`config.mk`:
```
export PLATFORM = asap7
export DESIGN_NAME = if_id_pipe_reg
export DESIGN_NICKNAME = d
export VERILOG_FILES = /design/src/rtl/if_id_pipe_reg.sv
export SDC_FILE = /design/constraint.sdc
export NUM_CORES = 1
export LEC_CHECK = 0
export BUFFER_PORTS_ARGS = -buffer_cell BUFx2_ASAP7_75t_R
export CORE_UTILIZATION = 45
export CORNER = BC
export DETAILED_ROUTE_END_ITERATION = 8
export GPL_ROUTABILITY_DRIVEN = 0
export GPL_TIMING_DRIVEN = 0
export PLACE_DENSITY = 0.8
export SETUP_SLACK_MARGIN = 50.0
export SLEW_MARGIN = 20
export SYNTH_ARGS = -nofsm -noshare
export SYNTH_HDL_FRONTEND = slang
export SYNTH_SLANG_ARGS = --single-unit
```
`constraint.sdc`:
```
# times in ps, capacitances in fF
create_clock -name clk -period 276 [get_ports clk]
set_clock_uncertainty 20 [all_clocks]
set_input_delay 27.6 -clock clk [delete_from_list [all_inputs] [get_ports clk]]
set_output_delay 27.6 -clock clk [all_outputs]
set_load 3 [all_outputs]
```
`src/rtl/if_id_pipe_reg.sv`:
```
// ---------------------------------------------------------------------------
// if_id_pipe_reg
//   IF/ID pipeline register between instruction fetch and decode.
//   A main entry drives the decode-side outputs directly (all outputs are
//   registered). A one-entry skid buffer catches the beat that fetch may
//   still launch in the cycle decode starts to backpressure, so no beat is
//   lost and in_ready can be a plain register. A synchronous flush squashes
//   both entries and any beat arriving in the same cycle. Whenever no valid
//   instruction is held the output instruction is forced to NOP_INSTR.
//
// Ports
//   clk, rst        clock / synchronous active-high reset
//   flush           squash held and incoming beats
//   in_valid/ready  fetch-side handshake (in_ready = NOT skid valid)
//   in_pc, in_instr incremented PC and instruction from fetch
//   out_valid/ready decode-side handshake
//   out_pc          in_pc - PC_ADJUST of the held beat
//   out_instr       held instruction, NOP_INSTR when out_valid = 0
//   stall_count     saturating count of out_valid & ~out_ready cycles
// ---------------------------------------------------------------------------
module if_id_pipe_reg #(
    parameter int unsigned                 PC_W      = 8,
    parameter int unsigned                 INSTR_W   = 32,
    parameter logic [INSTR_W-1:0]          NOP_INSTR = 32'hF800_0000,
    parameter int unsigned                 PC_ADJUST = 1,
    parameter int unsigned                 CNT_W     = 16
) (
    input  logic               clk,
    input  logic               rst,
    input  logic               flush,
    input  logic               in_valid,
    output logic               in_ready,
    input  logic [PC_W-1:0]    in_pc,
    input  logic [INSTR_W-1:0] in_instr,
    output logic               out_valid,
    input  logic               out_ready,
    output logic [PC_W-1:0]    out_pc,
    output logic [INSTR_W-1:0] out_instr,
    output logic [CNT_W-1:0]   stall_count
);

    // Fetch hands us the already-incremented PC; the adjustment wraps mod 2^PC_W.
    localparam logic [PC_W-1:0] ADJ = PC_W'(PC_ADJUST);

    typedef struct packed {
        logic [PC_W-1:0]    pc;
        logic [INSTR_W-1:0] instr;
    } beat_t;

    logic  m_valid, s_valid;
    beat_t m_beat,  s_beat;
    beat_t in_beat;
    logic  acc, adv;
    logic  [CNT_W-1:0] stall_cnt;

    assign in_beat.pc    = in_pc - ADJ;
    assign in_beat.instr = in_instr;

    // in_ready is a function of a register only, so it is glitch-free and
    // breaks the combinational path from out_ready back to fetch.
    assign in_ready = ~s_valid;
    assign acc      = in_valid & in_ready;
    assign adv      = out_ready | ~m_valid;

    // Main / skid entries
    always_ff @(posedge clk) begin
        if (rst) begin
            m_valid <= 1'b0;
            m_beat  <= '{pc: '0, instr: NOP_INSTR};
            s_valid <= 1'b0;
            s_beat  <= '{pc: '0, instr: NOP_INSTR};
        end else if (flush) begin
            // Squash everything, including a beat accepted this cycle.
            m_valid <= 1'b0;
            m_beat  <= '{pc: '0, instr: NOP_INSTR};
            s_valid <= 1'b0;
        end else if (adv) begin
            if (s_valid) begin
                // Oldest beat first: the skid always drains before new input.
                m_valid <= 1'b1;
                m_beat  <= s_beat;
                s_valid <= acc;
                if (acc) s_beat <= in_beat;
            end else if (acc) begin
                m_valid <= 1'b1;
                m_beat  <= in_beat;
            end else begin
                // Bubble: keep the last PC, present a NOP.
                m_valid      <= 1'b0;
                m_beat.instr <= NOP_INSTR;
            end
        end else if (acc) begin
            // Main held under backpressure; park the in-flight beat.
            s_valid <= 1'b1;
            s_beat  <= in_beat;
        end
    end

    // Stall counter: only reset clears it, flush leaves it alone.
    always_ff @(posedge clk) begin
        if (rst) begin
            stall_cnt <= '0;
        end else if (m_valid && !out_ready && (stall_cnt != {CNT_W{1'b1}})) begin
            stall_cnt <= stall_cnt + CNT_W'(1);
        end
    end

    assign out_valid   = m_valid;
    assign out_pc      = m_beat.pc;
    assign out_instr   = m_beat.instr;
    assign stall_count = stall_cnt;

endmodule

```
== Word level (Yosys, flattened, before mapping) ==
Cells that the tools add are included.

* Output and inout bits: 58
* Logic and storage cells: 35
* Input bits: 45
* Bits in registers: 98

* Add/subtract/negate cells: 2
* Bitwise gates (word level): 5
* Reductions and logical operators: 8
* Eq/ne operators: 2
* Mux-type cells: 11

{| class="wikitable"
|+ Operators by type and width
! operator !! count
|-
| 2-to-1 mux 40 bit || 4
|-
| 2-to-1 mux 32 bit || 1
|-
| adder 16 x 1 -> 16 bit (second input constant) || 1
|-
| inequality test 16 bit (second input constant) || 1
|-
| 2-to-1 mux 8 bit || 1
|-
| subtractor 8 x 1 -> 8 bit (second input constant) || 1
|-
| 2-to-1 mux 1 bit || 5
|-
| AND reduction 2 bit || 2
|-
| nonzero test 2 bit || 2
|-
| NOT 1 bit || 3
|-
| logical AND 1 bit || 2
|-
| inequality test 2 bit (second input constant) || 1
|-
| OR reduction 2 bit || 1
|-
| AND 1 bit || 1
|-
| logical NOT 1 bit || 1
|-
| bitwise OR 1 bit || 1
|}

== Longest topological paths before layout ==
Gate-level depths: netlist of run 1.

* Word-level depth: 5
* Mapped depth: 6
* Gate-level depth less buffers: 4

== Least setup slack after synthesis of run 1 ==
Ideal clock, no wire load.

* Kind: flip-flop to flip-flop
* From: register m_valid, in the netlist out_valid
* To: register s_beat[22] in the netlist's numbering
* Arrival time: 174.4 ps
* Stages on the path, launching flop included: 7
* Buffers on the path: 2
* Library setup time: 10.1 ps
* Data required time: 245.9 ps
* Period minus slack after synthesis: 204.5 ps
* Setup slack: 71.5 ps
* Path through: DFFHQNx1 > OR2x2 > BUFx6f > OR4x2 > BUFx6f > OR2x2 > OA211x2

* Word-level cells in the longest chain between the ends: 4
* Elaborated cells between the ends (all ways): 5
* Those cells by class: eq/ne: 1; mux: 1; bitwise: 2; reduce/logical: 1

{| class="wikitable"
|+ RTL lines
! what !! line !! text
|-
| start: declaration || 50 || <nowiki>logic m_valid, s_valid;</nowiki>
|-
| start signal: assignment || 68 || <nowiki>m_valid <= 1'b0;</nowiki>
|-
| start signal: assignment || 74 || <nowiki>m_valid <= 1'b0;</nowiki>
|-
| start signal: assignment || 80 || <nowiki>m_valid <= 1'b1;</nowiki>
|-
| NOT 1 bit * || 63 || <nowiki>assign adv = out_ready | ~m_valid;</nowiki>
|-
| bitwise OR 1 bit * || 63 ||
|-
| inequality test 2 bit (no source line) || -- ||
|-
| AND reduction 2 bit (no source line) || -- ||
|-
| end signal: assignment || 71 || <nowiki>s_beat <= '{pc: '0, instr: NOP_INSTR};</nowiki>
|-
| end signal: assignment || 83 || <nowiki>if (acc) s_beat <= in_beat;</nowiki>
|-
| end signal: assignment || 95 || <nowiki>s_beat <= in_beat;</nowiki>
|-
| end: declaration || 51 || <nowiki>beat_t m_beat, s_beat;</nowiki>
|}

Mark *: on every way between the ends. The rest lies on a longest branch, timed or not.
A chain may end at the register's enable or synchronous reset.

== Worst setup path after layout of run 1 ==
* From: register stall_cnt[9], in the netlist stall_count[9]
* To: register stall_cnt[1], in the netlist stall_count[1]

* Word-level cells in the longest chain between the ends: 2

{| class="wikitable"
|+ RTL lines
! what !! line !! text
|-
| start: declaration || 54 || <nowiki>logic [CNT_W-1:0] stall_cnt;</nowiki>
|-
| start signal: assignment || 104 || <nowiki>stall_cnt <= stall_cnt + CNT_W'(1);</nowiki>
|-
| inequality test 16 bit || 103 || <nowiki>end else if (m_valid && !out_ready && (stall_cnt != {CNT_W{1'b1}})) begin</nowiki>
|-
| logical AND 1 bit || 103 ||
|}

Every way passes these cells.

==> key figures, run 1 <==
Yosys
  – Post-Syn Area per Cell: 0.130 um^2
  – Fraction of the yosys area taken by sequential cells: 43.1%
  – Area contributors post-synth: DFFHQNx1_ASAP7_75t_R, OA211x2_ASAP7_75t_R, AO221x1_ASAP7_75t_R
  – Synth Net Count: 556
  – Top cell type by total area after synthesis: DFFHQNx1_ASAP7_75t_R
  – List of most frequent post-synthesis cells: INVx1_ASAP7_75t_R, DFFHQNx1_ASAP7_75t_R, OA211x2_ASAP7_75t_R, OR2x2_ASAP7_75t_R, BUFx2_ASAP7_75t_R
  – Fraction of post-synthesis cell area in the top cell type by area: 43.1%
  – Top_reg_cell synth: DFFHQNx1_ASAP7_75t_R
  – Most used standard cell by instance count after synthesis: INVx1_ASAP7_75t_R
  – Fraction of registers with async set or reset after synthesis: 0%
  – Flip-flop and latch count after synthesis: 98
  – Count of unique library cells instantiated by Yosys: 30
  – Ys Warns: 1
  – Cell area after synthesis: 66.3 um^2
  – Gate count after technology mapping: 511

Clock tree
  – Clock buffer count from CTS: 9
  – H-tree depth: 3
  – Post-CTS Resized: 0
  – Setup repair bufs after CTS: 0
  – Clk pin slew, worst setup/hold paths: 22 ps
  – Latest clock arrival within the worst-skew pair: 49 ps
  – Clock sink total: 98
  – TritonCTS clock tree: built
  – CTS Root Buffer Type: BUFx4_ASAP7_75t_R
  – Number of buffers on the longest clock path: 2

Worst setup path
  – Worst-path cell with the longest stage delay: DFFHQNx1_ASAP7_75t_R
  – Launch point of the critical path: stall_count[9]
  – Critical Path AT: 236 ps
  – Number of buffer and inverter instances along the worst setup path: 1
  – Flop-to-flop setup slack: 61 ps
  – Largest fanout of any net on the critical path: 10
  – Required time of the worst setup path: 297 ps
  – Largest incremental delay on the critical path: 50 ps
  – Worst setup path endpoint: stall_count[1]
  – Crit Path Category: register to register
  – Cell Chain, Critical Path: OR5x1 -> BUFx3 -> OR4x1 -> NAND2x1 -> OA211x2
  – Worst setup EP type: register
  – CP startpoint kind: register
  – Worst-case reg-to-reg path depth: 5
  – CP top delay family: simple AND/OR/NAND/NOR gates
  – FF-to-FF Start: stall_count[9]
  – Capture instance of the worst register-to-register path: stall_count[1]
  – Number of gates on the worst path with buffers counted: 5

Finish
  – Antenna fix cells: 0
  – Share of final-layout standard cells stronger than drive strength 1: 51.5%
  – Final #Nets: 723
  – Synth-to-layout area growth: 23.8%

Job
  – Number of max-cap violations: 0

Drt
  – Remaining DRCs: 0
  – Detailed-route wire length: 1.52 mm
  – Final ANT Viol Nets: 0
  – Post-DR wirelength/cell: 1.97 um
  – Average via count per standard cell: 7.09
  – DRC violation total after the first TritonRoute iteration: 152
  – DRT Pass-1 Iters: 4
  – Routed length on M2: 545 um
  – WL M3: 742 um
  – Vias after detailed routing: 5457
  – M4 Wirelength: 170 um

Pwr
  – Peak supply drop: 0.00343 V
  – Power density over cell area: 12400 nW/um^2
  – Leakage power figure: 53.2 nW
  – Post-route total power: 1.02 mW

Status
  – Outcome: finished clean

Floorplan
  – Starting density of the core: 46.1%
  – Num ports: 103
  – Total Die Area: 200 um^2
  – Core Region: 144 um^2
  – Width of the die: 14.1 um
  – Standard-cell rows: 44
  – Die extent in y: 14.1 um

Place
  – Port bufs: 101
  – DP Wirelength: 1.09 mm

Global route
  – Number of global-route vias before repair: 5063
  – Total routing usage reported by global routing: 9.23%
  – First-pass GRT wire length: 2.36 mm
  – Residual overflow from global routing: 0
  – Largest net degree at the start of global routing: 16

Timing
  – Final hold viol count: 0
  – Transition at the pin with the smallest max-transition slack: 47.3 ps
  – Setup repair after global routing missed its margin: no
  – Count of endpoints failing setup in the final report: 0
  – Slew margin rel.: 85.2%
  – Achievable clock frequency: 4.65 GHz
  – Fin Hold WS: 2.65 ps
  – Final Max Tran Viols: 0
  – Period utilization: 77.9%
  – Final critical-path required period: 215 ps
  – Aggregate negative setup slack: 0 ps

Hold path
  – Worst hold path type: input port to register
[registers in the layout (all words and copies together), names as in the netlist]
signal,cells
out_pc,8
out_valid,1
s_valid,1
out_instr,32
s_beat,40
stall_count,16
[power breakdown]
group	leakage [nW]	internal [mW]	switching [mW]
Clock	1.52	0.154	0.185
Combinational	36.0	0.0672	0.0631
Sequential	15.7	0.546	0.00446
[tightest hold or removal path: cells and delay by family]
| kind | cells | cell delay [ps] |
|---|---|---|
| AOI/OAI and AO/OA | 1 | 21 |
| xor gates and xnor gates | 1 | 20 |
| buffers and inverters | 1 | 15 |
[logic make-up after synthesis]
family | after synthesis | synth area share [%]
compound gates | 152 | 28.1
buf+inv | 143 | 11.7
simple gates | 113 | 15.9
flops | 98 | 43.1
xor+xnor | 5 | 1.21
[layout make-up]
| class | instances | area, um^2 |
|---|---|---|
| inverters | 103 | 4.51 |
| repair buffers | 156 | 11.4 |
| multi-input cells | 270 | 30.0 |
| well taps | 88 | 2.57 |
| fillers | 730 | 61.6 |
| clock buffers | 13 | 1.66 |
| flip-flops and latches | 98 | 28.6 |
| clock inverters | 2 | 0.204 |
| plain buffers | 40 | 3.22 |
[repair_timing]
item	4_1_cts	5_1_grt
hold endpoints to repair	80	0
setup endpoints to repair	0	0
hold buffers	55	0
[placed cells by master (no fill, tap or decap)]
cell and n:
BUFx6f_ASAP7_75t_R 4, BUFx2_ASAP7_75t_R 192, NOR2x1_ASAP7_75t_R 8, OR3x1_ASAP7_75t_R 11, BUFx3_ASAP7_75t_R 1, BUFx4f_ASAP7_75t_R 2, INVx1_ASAP7_75t_R 103, AOI211x1_ASAP7_75t_R 6
XNOR2x2_ASAP7_75t_R 3, AO33x2_ASAP7_75t_R 1, NOR3x1_ASAP7_75t_R 4, OAI21x1_ASAP7_75t_R 5, OA31x2_ASAP7_75t_R 1, OA211x2_ASAP7_75t_R 77, NAND3x1_ASAP7_75t_R 1, OR4x1_ASAP7_75t_R 10
AND2x2_ASAP7_75t_R 5, AO32x1_ASAP7_75t_R 2, BUFx4_ASAP7_75t_R 9, AND5x1_ASAP7_75t_R 1, AO221x1_ASAP7_75t_R 32, AND3x1_ASAP7_75t_R 7, AOI21x1_ASAP7_75t_R 3, DFFHQNx1_ASAP7_75t_R 98
OR4x2_ASAP7_75t_R 1, OR2x2_ASAP7_75t_R 36, XOR2x2_ASAP7_75t_R 2, AND4x1_ASAP7_75t_R 1, OA21x2_ASAP7_75t_R 14, OR5x1_ASAP7_75t_R 3, AO21x1_ASAP7_75t_R 11, BUFx24_ASAP7_75t_R 1
NAND2x1_ASAP7_75t_R 25, INVx5_ASAP7_75t_R 2
[worst min path at each step]
stage                    start  depth (start not counted)  slack (ps)          to
floorplan           s_beat[38]                          1          19  s_beat[38]
global placement    s_beat[38]                          1          20  s_beat[38]
detailed placement  s_beat[38]                          1          20  s_beat[38]
CTS                   in_pc[1]                          3           2  s_beat[33]
global route          in_pc[7]                          4           1  s_beat[39]
finish                in_pc[1]                          3           3  s_beat[33]
[stage by stage]
| step | std cells | setup WS, ps | utilization (%) | instance area [um^2] |
|---|---|---|---|---|
| floorplan | 511 | 71.5 | - | 66.3 |
| global placement | 700 | 63.0 | 53.0 | 76.2 |
| detailed placement | 700 | 62.1 | 53.0 | 76.2 |
| CTS | 770 | 64.2 | 57.1 | 82.1 |
| global route | 770 | 57.6 | 57.1 | 82.1 |
| finish | 770 | 61.0 | 57.1 | 82.1 |
[per-layer routing]
layer  track usage, %  vias up
M1                  -     2092
M4               2.78       69
M2               20.1     2907
M5               3.13        2
M7                  0        -
M6                  0        0
M3               18.9      387
Note: power is estimated with default switching activity, not from simulation.
==> run 2: changes to the inputs <==
- PLACE_DENSITY: 0.8 -> 0.82
- clock period: 276 -> 190 ps (I/O delays scaled with it)
==> run 2 against run 1 <==
Effect of this change:
- the flow now finishes with violations (negative setup slack)
- register-to-register slack worse by 71 ps
- worst setup slack lost 71 ps
- global-route usage rose by 1.4 points
- final area up 21%
- sequential power up 45%
- power grew 54%
- combinational power up 95%
- die area unchanged
- sequential share of layout area shrank 5.9 points
- wire length increased by 16%
- maximum frequency rose by 7.3%
- largest cell class unchanged
==> key figures, run 2 (same netlist as run 1, synthesis figures left out) <==
Finish
  – Antenna fix cells: 0 (unchanged)
  – Post-route cell area: 98.9 um^2 (+21%)
  – Most used cells in the layout excluding fill and tap cells: BUFx2_ASAP7_75t_R, BUFx3_ASAP7_75t_R, DFFHQNx1_ASAP7_75t_R
  – Commonest non-fill, non-tap cell in the layout: BUFx2_ASAP7_75t_R
  – Final #Nets: 848 (+17%)
  – Largest register FFs: 40 (unchanged)
  – Synth-to-layout area growth: 49.3%
  – Share of final-layout standard cells stronger than drive strength 1: 63.3% (+12 points)
  – Utilization of the core after routing: 68.9% (+12 points)
  – Register bank with the most flops: s_beat
  – FILL cells: 641 (-12%)

Pwr
  – Net switching fraction of the power: 23.4% (-1.4 points)
  – Leakage power figure: 76.3 nW (+43%)
  – Internal power of the cells: 1.21 mW (+57%)
  – Fraction of power consumed by combinational cells: 16.1% (+3.3 points)
  – Power share of the sequential group: 50.8% (-3.2 points)
  – Power share of the clock group: 33.2% (about the same)
  – Power density over cell area: 15900 nW/um^2 (+28%)
  – Switching power: 0.368 mW (+46%)
  – Peak supply drop: 0.00653 V (+90%)

Timing
  – Setup repair after global routing missed its margin: yes
  – Slew margin rel.: 87.0% (+1.8 points)
  – Period utilization: 105% (+28 points)
  – Transition at the pin with the smallest max-transition slack: 41.6 ps (-5.66 ps)
  – Final hold viol count: 0 (unchanged)
  – Final WS setup: -10.4 ps (-71.4 ps)
  – Achievable clock frequency: 4.99 GHz (+7.3%)
  – Count of endpoints failing setup in the final report: 38 (+38)
  – Aggregate negative setup slack: -233 ps (-233 ps)
  – Final critical-path required period: 200 ps (-14.6 ps)
  – Final Max Tran Viols: 0 (unchanged)

Floorplan
  – Total Die Area: 200 um^2 (unchanged)
  – Width of the die: 14.1 um (unchanged)
  – Num ports: 103 (unchanged)
  – Standard-cell rows: 44 (unchanged)
  – Die extent in y: 14.1 um (unchanged)
  – Starting density of the core: 46.1% (unchanged)
  – Core Region: 144 um^2 (unchanged)

Drt
  – Remaining DRCs: 0 (unchanged)
  – Average via count per standard cell: 6.75 (-4.7%)
  – DRT Pass-1 Iters: 4 (unchanged)
  – DRC violation total after the first TritonRoute iteration: 154 (+1.3%)
  – Final ANT Viol Nets: 0 (unchanged)
  – Vias after detailed routing: 6043 (+11%)
  – Post-DR wirelength/cell: 1.98 um (+0.20%)
  – Detailed-route wire length: 1.77 mm (+16%)

Global route
  – Total routing usage reported by global routing: 10.7% (+1.4 points)
  – First-pass GRT wire length: 2.73 mm (+15%)
  – Number of global-route vias before repair: 5703 (+13%)
  – Residual overflow from global routing: 0 (unchanged)
  – Largest net degree at the start of global routing: 15 (-1)

Clock tree
  – Clock sink total: 98 (unchanged)
  – CTS Root Buffer Type: BUFx4_ASAP7_75t_R
  – Latest clock arrival within the worst-skew pair: 50 ps (about the same)
  – H-tree depth: 3 (unchanged)
  – Number of buffers on the longest clock path: 2 (unchanged)
  – Clock buffer count from CTS: 9 (unchanged)
  – TritonCTS clock tree: built
  – Clk pin slew, worst setup/hold paths: 22 ps (about the same)

Worst setup path
  – Worst setup EP type: register
  – Largest fanout of any net on the critical path: 7 (-3)
  – CP startpoint kind: register
  – Required time of the worst setup path: 211 ps (-85 ps)
  – Largest incremental delay on the critical path: 42 ps (-8 ps)
  – Flop-to-flop setup slack: -10 ps (-71 ps)
  – Worst-path cell with the longest stage delay: DFFHQNx1_ASAP7_75t_R
  – Crit Path Category: register to register
  – Worst-case reg-to-reg path depth: 5 (unchanged)
  – Critical Path AT: 222 ps (-14 ps)
  – FF-to-FF Start: stall_count[11]
  – CP top delay family: simple AND/OR/NAND/NOR gates
  – Number of buffer and inverter instances along the worst setup path: 1 (unchanged)
  – Cell Chain, Critical Path: OR5x1 -> BUFx6f -> OR4x1 -> NAND2x1 -> OA211x2
  – Capture instance of the worst register-to-register path: stall_count[2]

Hold path
  – HP Start: rst
  – Worst hold path type: input port to register
  – Cell depth of the worst min-delay path: 5 (+2)
  – Worst Hold End: out_pc[1]

Place
  – Post-detailed-placement cell area: 77.2 um^2 (+1.3%)
  – DP Wirelength: 1.09 mm (about the same)
  – Port bufs: 101 (unchanged)

Job
  – Number of max-cap violations: 0 (unchanged)

Status
  – Violations in the final reports: negative setup slack
  – Outcome: finished with violations
-- run 2: power by group through the flow --
stage | Clock (mW) | Combinational (mW) | Sequential (mW)
final | 0.522 | 0.253 | 0.800
after global routing | 0.544 | 0.263 | 0.800
after CTS | 0.522 | 0.240 | 0.800
after detailed placement | 0 | 0.168 | 0.832
after global placement | 0 | 0.166 | 0.832
after floorplan | 0 | 0.113 | 0.831
-- run 2: worst max-delay path by stage --
stage,from,end,cells past startpoint
2_1_floorplan,out_valid,s_beat[22],6
3_3_place_gp,out_valid,s_beat[24],6
3_5_place_dp,out_valid,s_beat[25],6
4_1_cts,out_valid,s_beat[25],6
5_1_grt,stall_count[11],stall_count[1],5
6_report,stall_count[11],stall_count[2],5
-- run 2: metrics by stage --
| stage | total power, mW | hold WS (ps) | std cells | setup slack [ps] |
|---|---|---|---|---|
| floorplan | 0.944 | 11.0 | 511 | -14.0 |
| detailed placement | 0.999 | 19.9 | 700 | -23.8 |
| finish | 1.57 | 2.00 | 895 | -10.4 |
| global placement | 0.998 | 19.9 | 700 | -21.9 |
| global route | 1.61 | -0.0410 | 895 | -13.6 |
| CTS | 1.56 | -4.65 | 865 | -8.22 |
-- run 2: layout make-up --
class | instances | area (um^2) | share of cell area [%]
multi-input combinational | 271 | 31.3 | 31.6
tap | 88 | 2.57 | 2.59
timing repair buffer | 280 | 24.6 | 24.8
sequential | 98 | 28.6 | 28.9
inverter | 103 | 4.88 | 4.94
clock buffer | 15 | 2.00 | 2.02
buffer | 40 | 5.03 | 5.08
-- run 2: worst register-to-register path, stage delays in order (launching register included) --
cell	delay (ps)
DFFHQNx1_ASAP7_75t_R	42
OR5x1_ASAP7_75t_R	38
BUFx6f_ASAP7_75t_R	18
OR4x1_ASAP7_75t_R	32
NAND2x1_ASAP7_75t_R	20
OA211x2_ASAP7_75t_R	23
-- run 2: layer usage --
| metal | vias to the layer above | track usage, % | wire length (um) |
|---|---|---|---|
| M7 | - | 0 | 0 |
| M6 | 0 | 0 | 0 |
| M5 | 0 | 3.43 | 68 |
| M4 | 70 | 3.20 | 199 |
| M3 | 461 | 22.4 | 886 |
| M2 | 3169 | 22.8 | 614 |
| M1 | 2343 | - | - |
-- run 2: repair_timing --
action                     4_1_cts  5_1_grt
hold buffers                    91        3
setup endpoints to repair      156      156
resized for setup              147       21
pin swaps                       28       24
setup buffers                   51       25
hold endpoints to repair        88        3
cloned                           8        2
==> run 3: changes to the inputs <==
- CORE_ASPECT_RATIO: unset -> 2
- CORE_UTILIZATION: 45 -> 50
- PLACE_DENSITY: 0.82 -> 0.88
==> run 3 against run 2 <==
Effect of this change:
- the flow still finishes with violations (negative setup slack)
- final area up 2.8%
- power up 2.7%
- maximum frequency down 4.1%
- via count up 3.7%
- final cell count up 4.5%
- sequential share of layout area down 0.78 points
- die area down 7.2%
- sequential cell count unchanged
- first-iteration DRC count down 29%
- global-route usage up 1.0 points
- sequential power about the same
- critical endpoint unchanged
- largest power group unchanged
- highest routed layer unchanged
==> key figures, run 3 (same netlist as run 1, synthesis figures left out) <==
Status
  – Outcome: finished with violations
  – Violations in the final reports: negative setup slack

Pwr
  – Power share of the clock group: 34.9% (+1.7 points)
  – Fraction of power consumed by combinational cells: 15.6% (-0.5 points)
  – Power density over cell area: 15900 nW/um^2 (-0.16%)
  – Power share of the sequential group: 49.5% (-1.3 points)
  – Leakage power figure: 80.5 nW (+5.5%)
  – Post-route total power: 1.62 mW (+2.7%)
  – Switching power: 0.401 mW (+8.9%)
  – Peak supply drop: 0.00655 V (+0.42%)
  – Net switching fraction of the power: 24.8% (+1.4 points)
  – Internal power of the cells: 1.22 mW (+0.75%)

Drt
  – Remaining DRCs: 0 (unchanged)
  – DRT Pass-1 Iters: 4 (unchanged)
  – Vias after detailed routing: 6268 (+3.7%)
  – Final ANT Viol Nets: 0 (unchanged)
  – DRC violation total after the first TritonRoute iteration: 109 (-29%)
  – Post-DR wirelength/cell: 2.08 um (+5.3%)
  – Detailed-route wire length: 1.95 mm (+10%)
  – Average via count per standard cell: 6.70 (-0.71%)

Worst setup path
  – Largest fanout of any net on the critical path: 5 (-2)
  – Crit Path Category: register to register
  – Worst setup path endpoint: stall_count[2]
  – Required time of the worst setup path: 214 ps (+2 ps)
  – CP startpoint kind: register
  – Worst setup EP type: register
  – FF-to-FF Start: stall_count[3]
  – Capture instance of the worst register-to-register path: stall_count[2]
  – Worst-case reg-to-reg path depth: 5 (unchanged)
  – Flop-to-flop setup slack: -19 ps (-9 ps)
  – Critical Path AT: 233 ps (+11 ps)
  – Launch point of the critical path: stall_count[3]

Floorplan
  – Starting density of the core: 50.5% (+4.4 points)
  – Total Die Area: 185 um^2 (-7.2%)
  – Width of the die: 10.1 um (-28%)
  – Die extent in y: 18.3 um (+29%)
  – Core Region: 131 um^2 (-8.7%)
  – Num ports: 103 (unchanged)
  – Standard-cell rows: 60 (+36%)

Finish
  – Largest register FFs: 40 (unchanged)
  – Final #Nets: 855 (+0.83%)
  – Utilization of the core after routing: 77.5% (+8.7 points)
  – Most used cells in the layout excluding fill and tap cells: BUFx2_ASAP7_75t_R, BUFx3_ASAP7_75t_R, DFFHQNx1_ASAP7_75t_R
  – Synth-to-layout area growth: 53.5%
  – Antenna fix cells: 0 (unchanged)
  – Register bank with the most flops: s_beat
  – Commonest non-fill, non-tap cell in the layout: BUFx2_ASAP7_75t_R
  – FILL cells: 476 (-26%)
  – Share of final-layout standard cells stronger than drive strength 1: 64.3% (+0.97 points)

Global route
  – M4 track utilization from global routing: 2.92% (-0.28 points)
  – Largest net degree at the start of global routing: 17 (+2)
  – First-pass GRT wire length: 2.81 mm (+3.0%)
  – Residual overflow from global routing: 0 (unchanged)
  – Number of global-route vias before repair: 5835 (+2.3%)
  – Routing usage on M3: 25.3% (+2.9 points)
  – Total routing usage reported by global routing: 11.7% (+1.0 points)
  – Global route hottest layer: M3
  – M2 Usage GRT: 25.0% (+2.2 points)

Timing
  – Final critical-path required period: 209 ps (+8.57 ps)
  – Final Max Tran Viols: 0 (unchanged)
  – Slew margin rel.: 86.0% (-1.0 points)
  – Final WS setup: -19.0 ps (-8.57 ps)
  – Achievable clock frequency: 4.78 GHz (-4.1%)
  – Setup repair after global routing missed its margin: yes
  – Count of endpoints failing setup in the final report: 44 (+16%)
  – Transition at the pin with the smallest max-transition slack: 45.0 ps (+3.33 ps)
  – Final hold viol count: 0 (unchanged)
  – Period utilization: 110% (+4.5 points)

Clock tree
  – CTS Root Buffer Type: BUFx4_ASAP7_75t_R
  – H-tree depth: 3 (unchanged)
  – Number of buffers on the longest clock path: 2 (unchanged)
  – TritonCTS clock tree: built
  – Clock sink total: 98 (unchanged)
  – Clk pin slew, worst setup/hold paths: 24 ps (about the same)
  – Clock buffer count from CTS: 9 (unchanged)
  – Latest clock arrival within the worst-skew pair: 50 ps (about the same)

Hold path
  – HP Start: in_instr[18]
  – Worst hold path type: input port to register

Place
  – Port bufs: 101 (unchanged)
  – DP Wirelength: 1.04 mm (-4.6%)

Job
  – Number of max-cap violations: 0 (unchanged)
==> run 3: cell count changes in the layout (fill, tap and decap cells not counted), sizes merged <==
cell | previous run | this run
INV | 103 | 106
BUF | 335 | 340
==> run 3: worst max-delay path, cell delays in order, from the launching register on <==
cell and delay, ps:
DFFHQNx1_ASAP7_75t_R 45, OR5x1_ASAP7_75t_R 43, BUFx6f_ASAP7_75t_R 18, OR4x1_ASAP7_75t_R 33, NAND2x1_ASAP7_75t_R 18, OA211x2_ASAP7_75t_R 23
==> run 3: power groups by stage <==
stage / clock [mW] / sequential [mW] / combinational, mW
2_1_floorplan: 0 / 0.831 / 0.113
3_3_place_gp: 0 / 0.832 / 0.166
3_5_place_dp: 0 / 0.832 / 0.167
4_1_cts: 0.562 / 0.799 / 0.236
5_1_grt: 0.582 / 0.801 / 0.260
6_report: 0.564 / 0.800 / 0.253
==> run 3: worst min path at each step <==
stage,end,slack [ps],cells after the start
2_1_floorplan,out_pc[1],11,2
3_3_place_gp,s_beat[38],20,1
3_5_place_dp,out_pc[0],20,1
4_1_cts,out_instr[18],0.5,4
5_1_grt,out_instr[18],0.7,4
6_report,out_instr[18],3,4
==> run 3: area by class of cell <==
| cell class | count | area, um^2 | share of cell area (%) |
|---|---|---|---|
| multi-input combinational | 271 | 31.2 | 30.7 |
| sequential | 98 | 28.6 | 28.1 |
| clock inverter | 3 | 0.306 | 0.301 |
| buffer | 40 | 5.37 | 5.27 |
| clock buffer | 13 | 1.94 | 1.91 |
| tap | 120 | 3.50 | 3.44 |
| timing repair buffer | 287 | 25.7 | 25.3 |
| inverter | 103 | 5.04 | 4.96 |
==> run 3: what timing repair did <==
action / in CTS / in global routing
setup buffers: 58 / 27
pin swaps: 28 / 35
cloned: 7 / 3
setup endpoints to repair: 156 / 156
hold buffers: 92 / 0
hold endpoints to repair: 88 / 0
resized for setup: 154 / 39
==> run 3: through the flow <==
step	setup slack (ps)	area (um^2)	TNS [ps]	hold slack [ps]	std cells
floorplan	-14.0	67.3	-416	11.0	511
global placement	-22.4	78.2	-785	20.1	732
detailed placement	-23.8	78.2	-859	20.4	732
CTS	-6.19	97.6	-143	0.537	905
global route	-20.3	102	-430	0.743	935
finish	-19.0	102	-393	2.69	935
==> run 3: metal layers <==
| layer | wire [um] | vias to the layer above |
|---|---|---|
| M1 | - | 2358 |
| M2 | 596 | 3283 |
| M3 | 1050 | 566 |
| M4 | 246 | 61 |
| M5 | 53 | 0 |
| M6 | 0 | 0 |
| M7 | 0 | - |
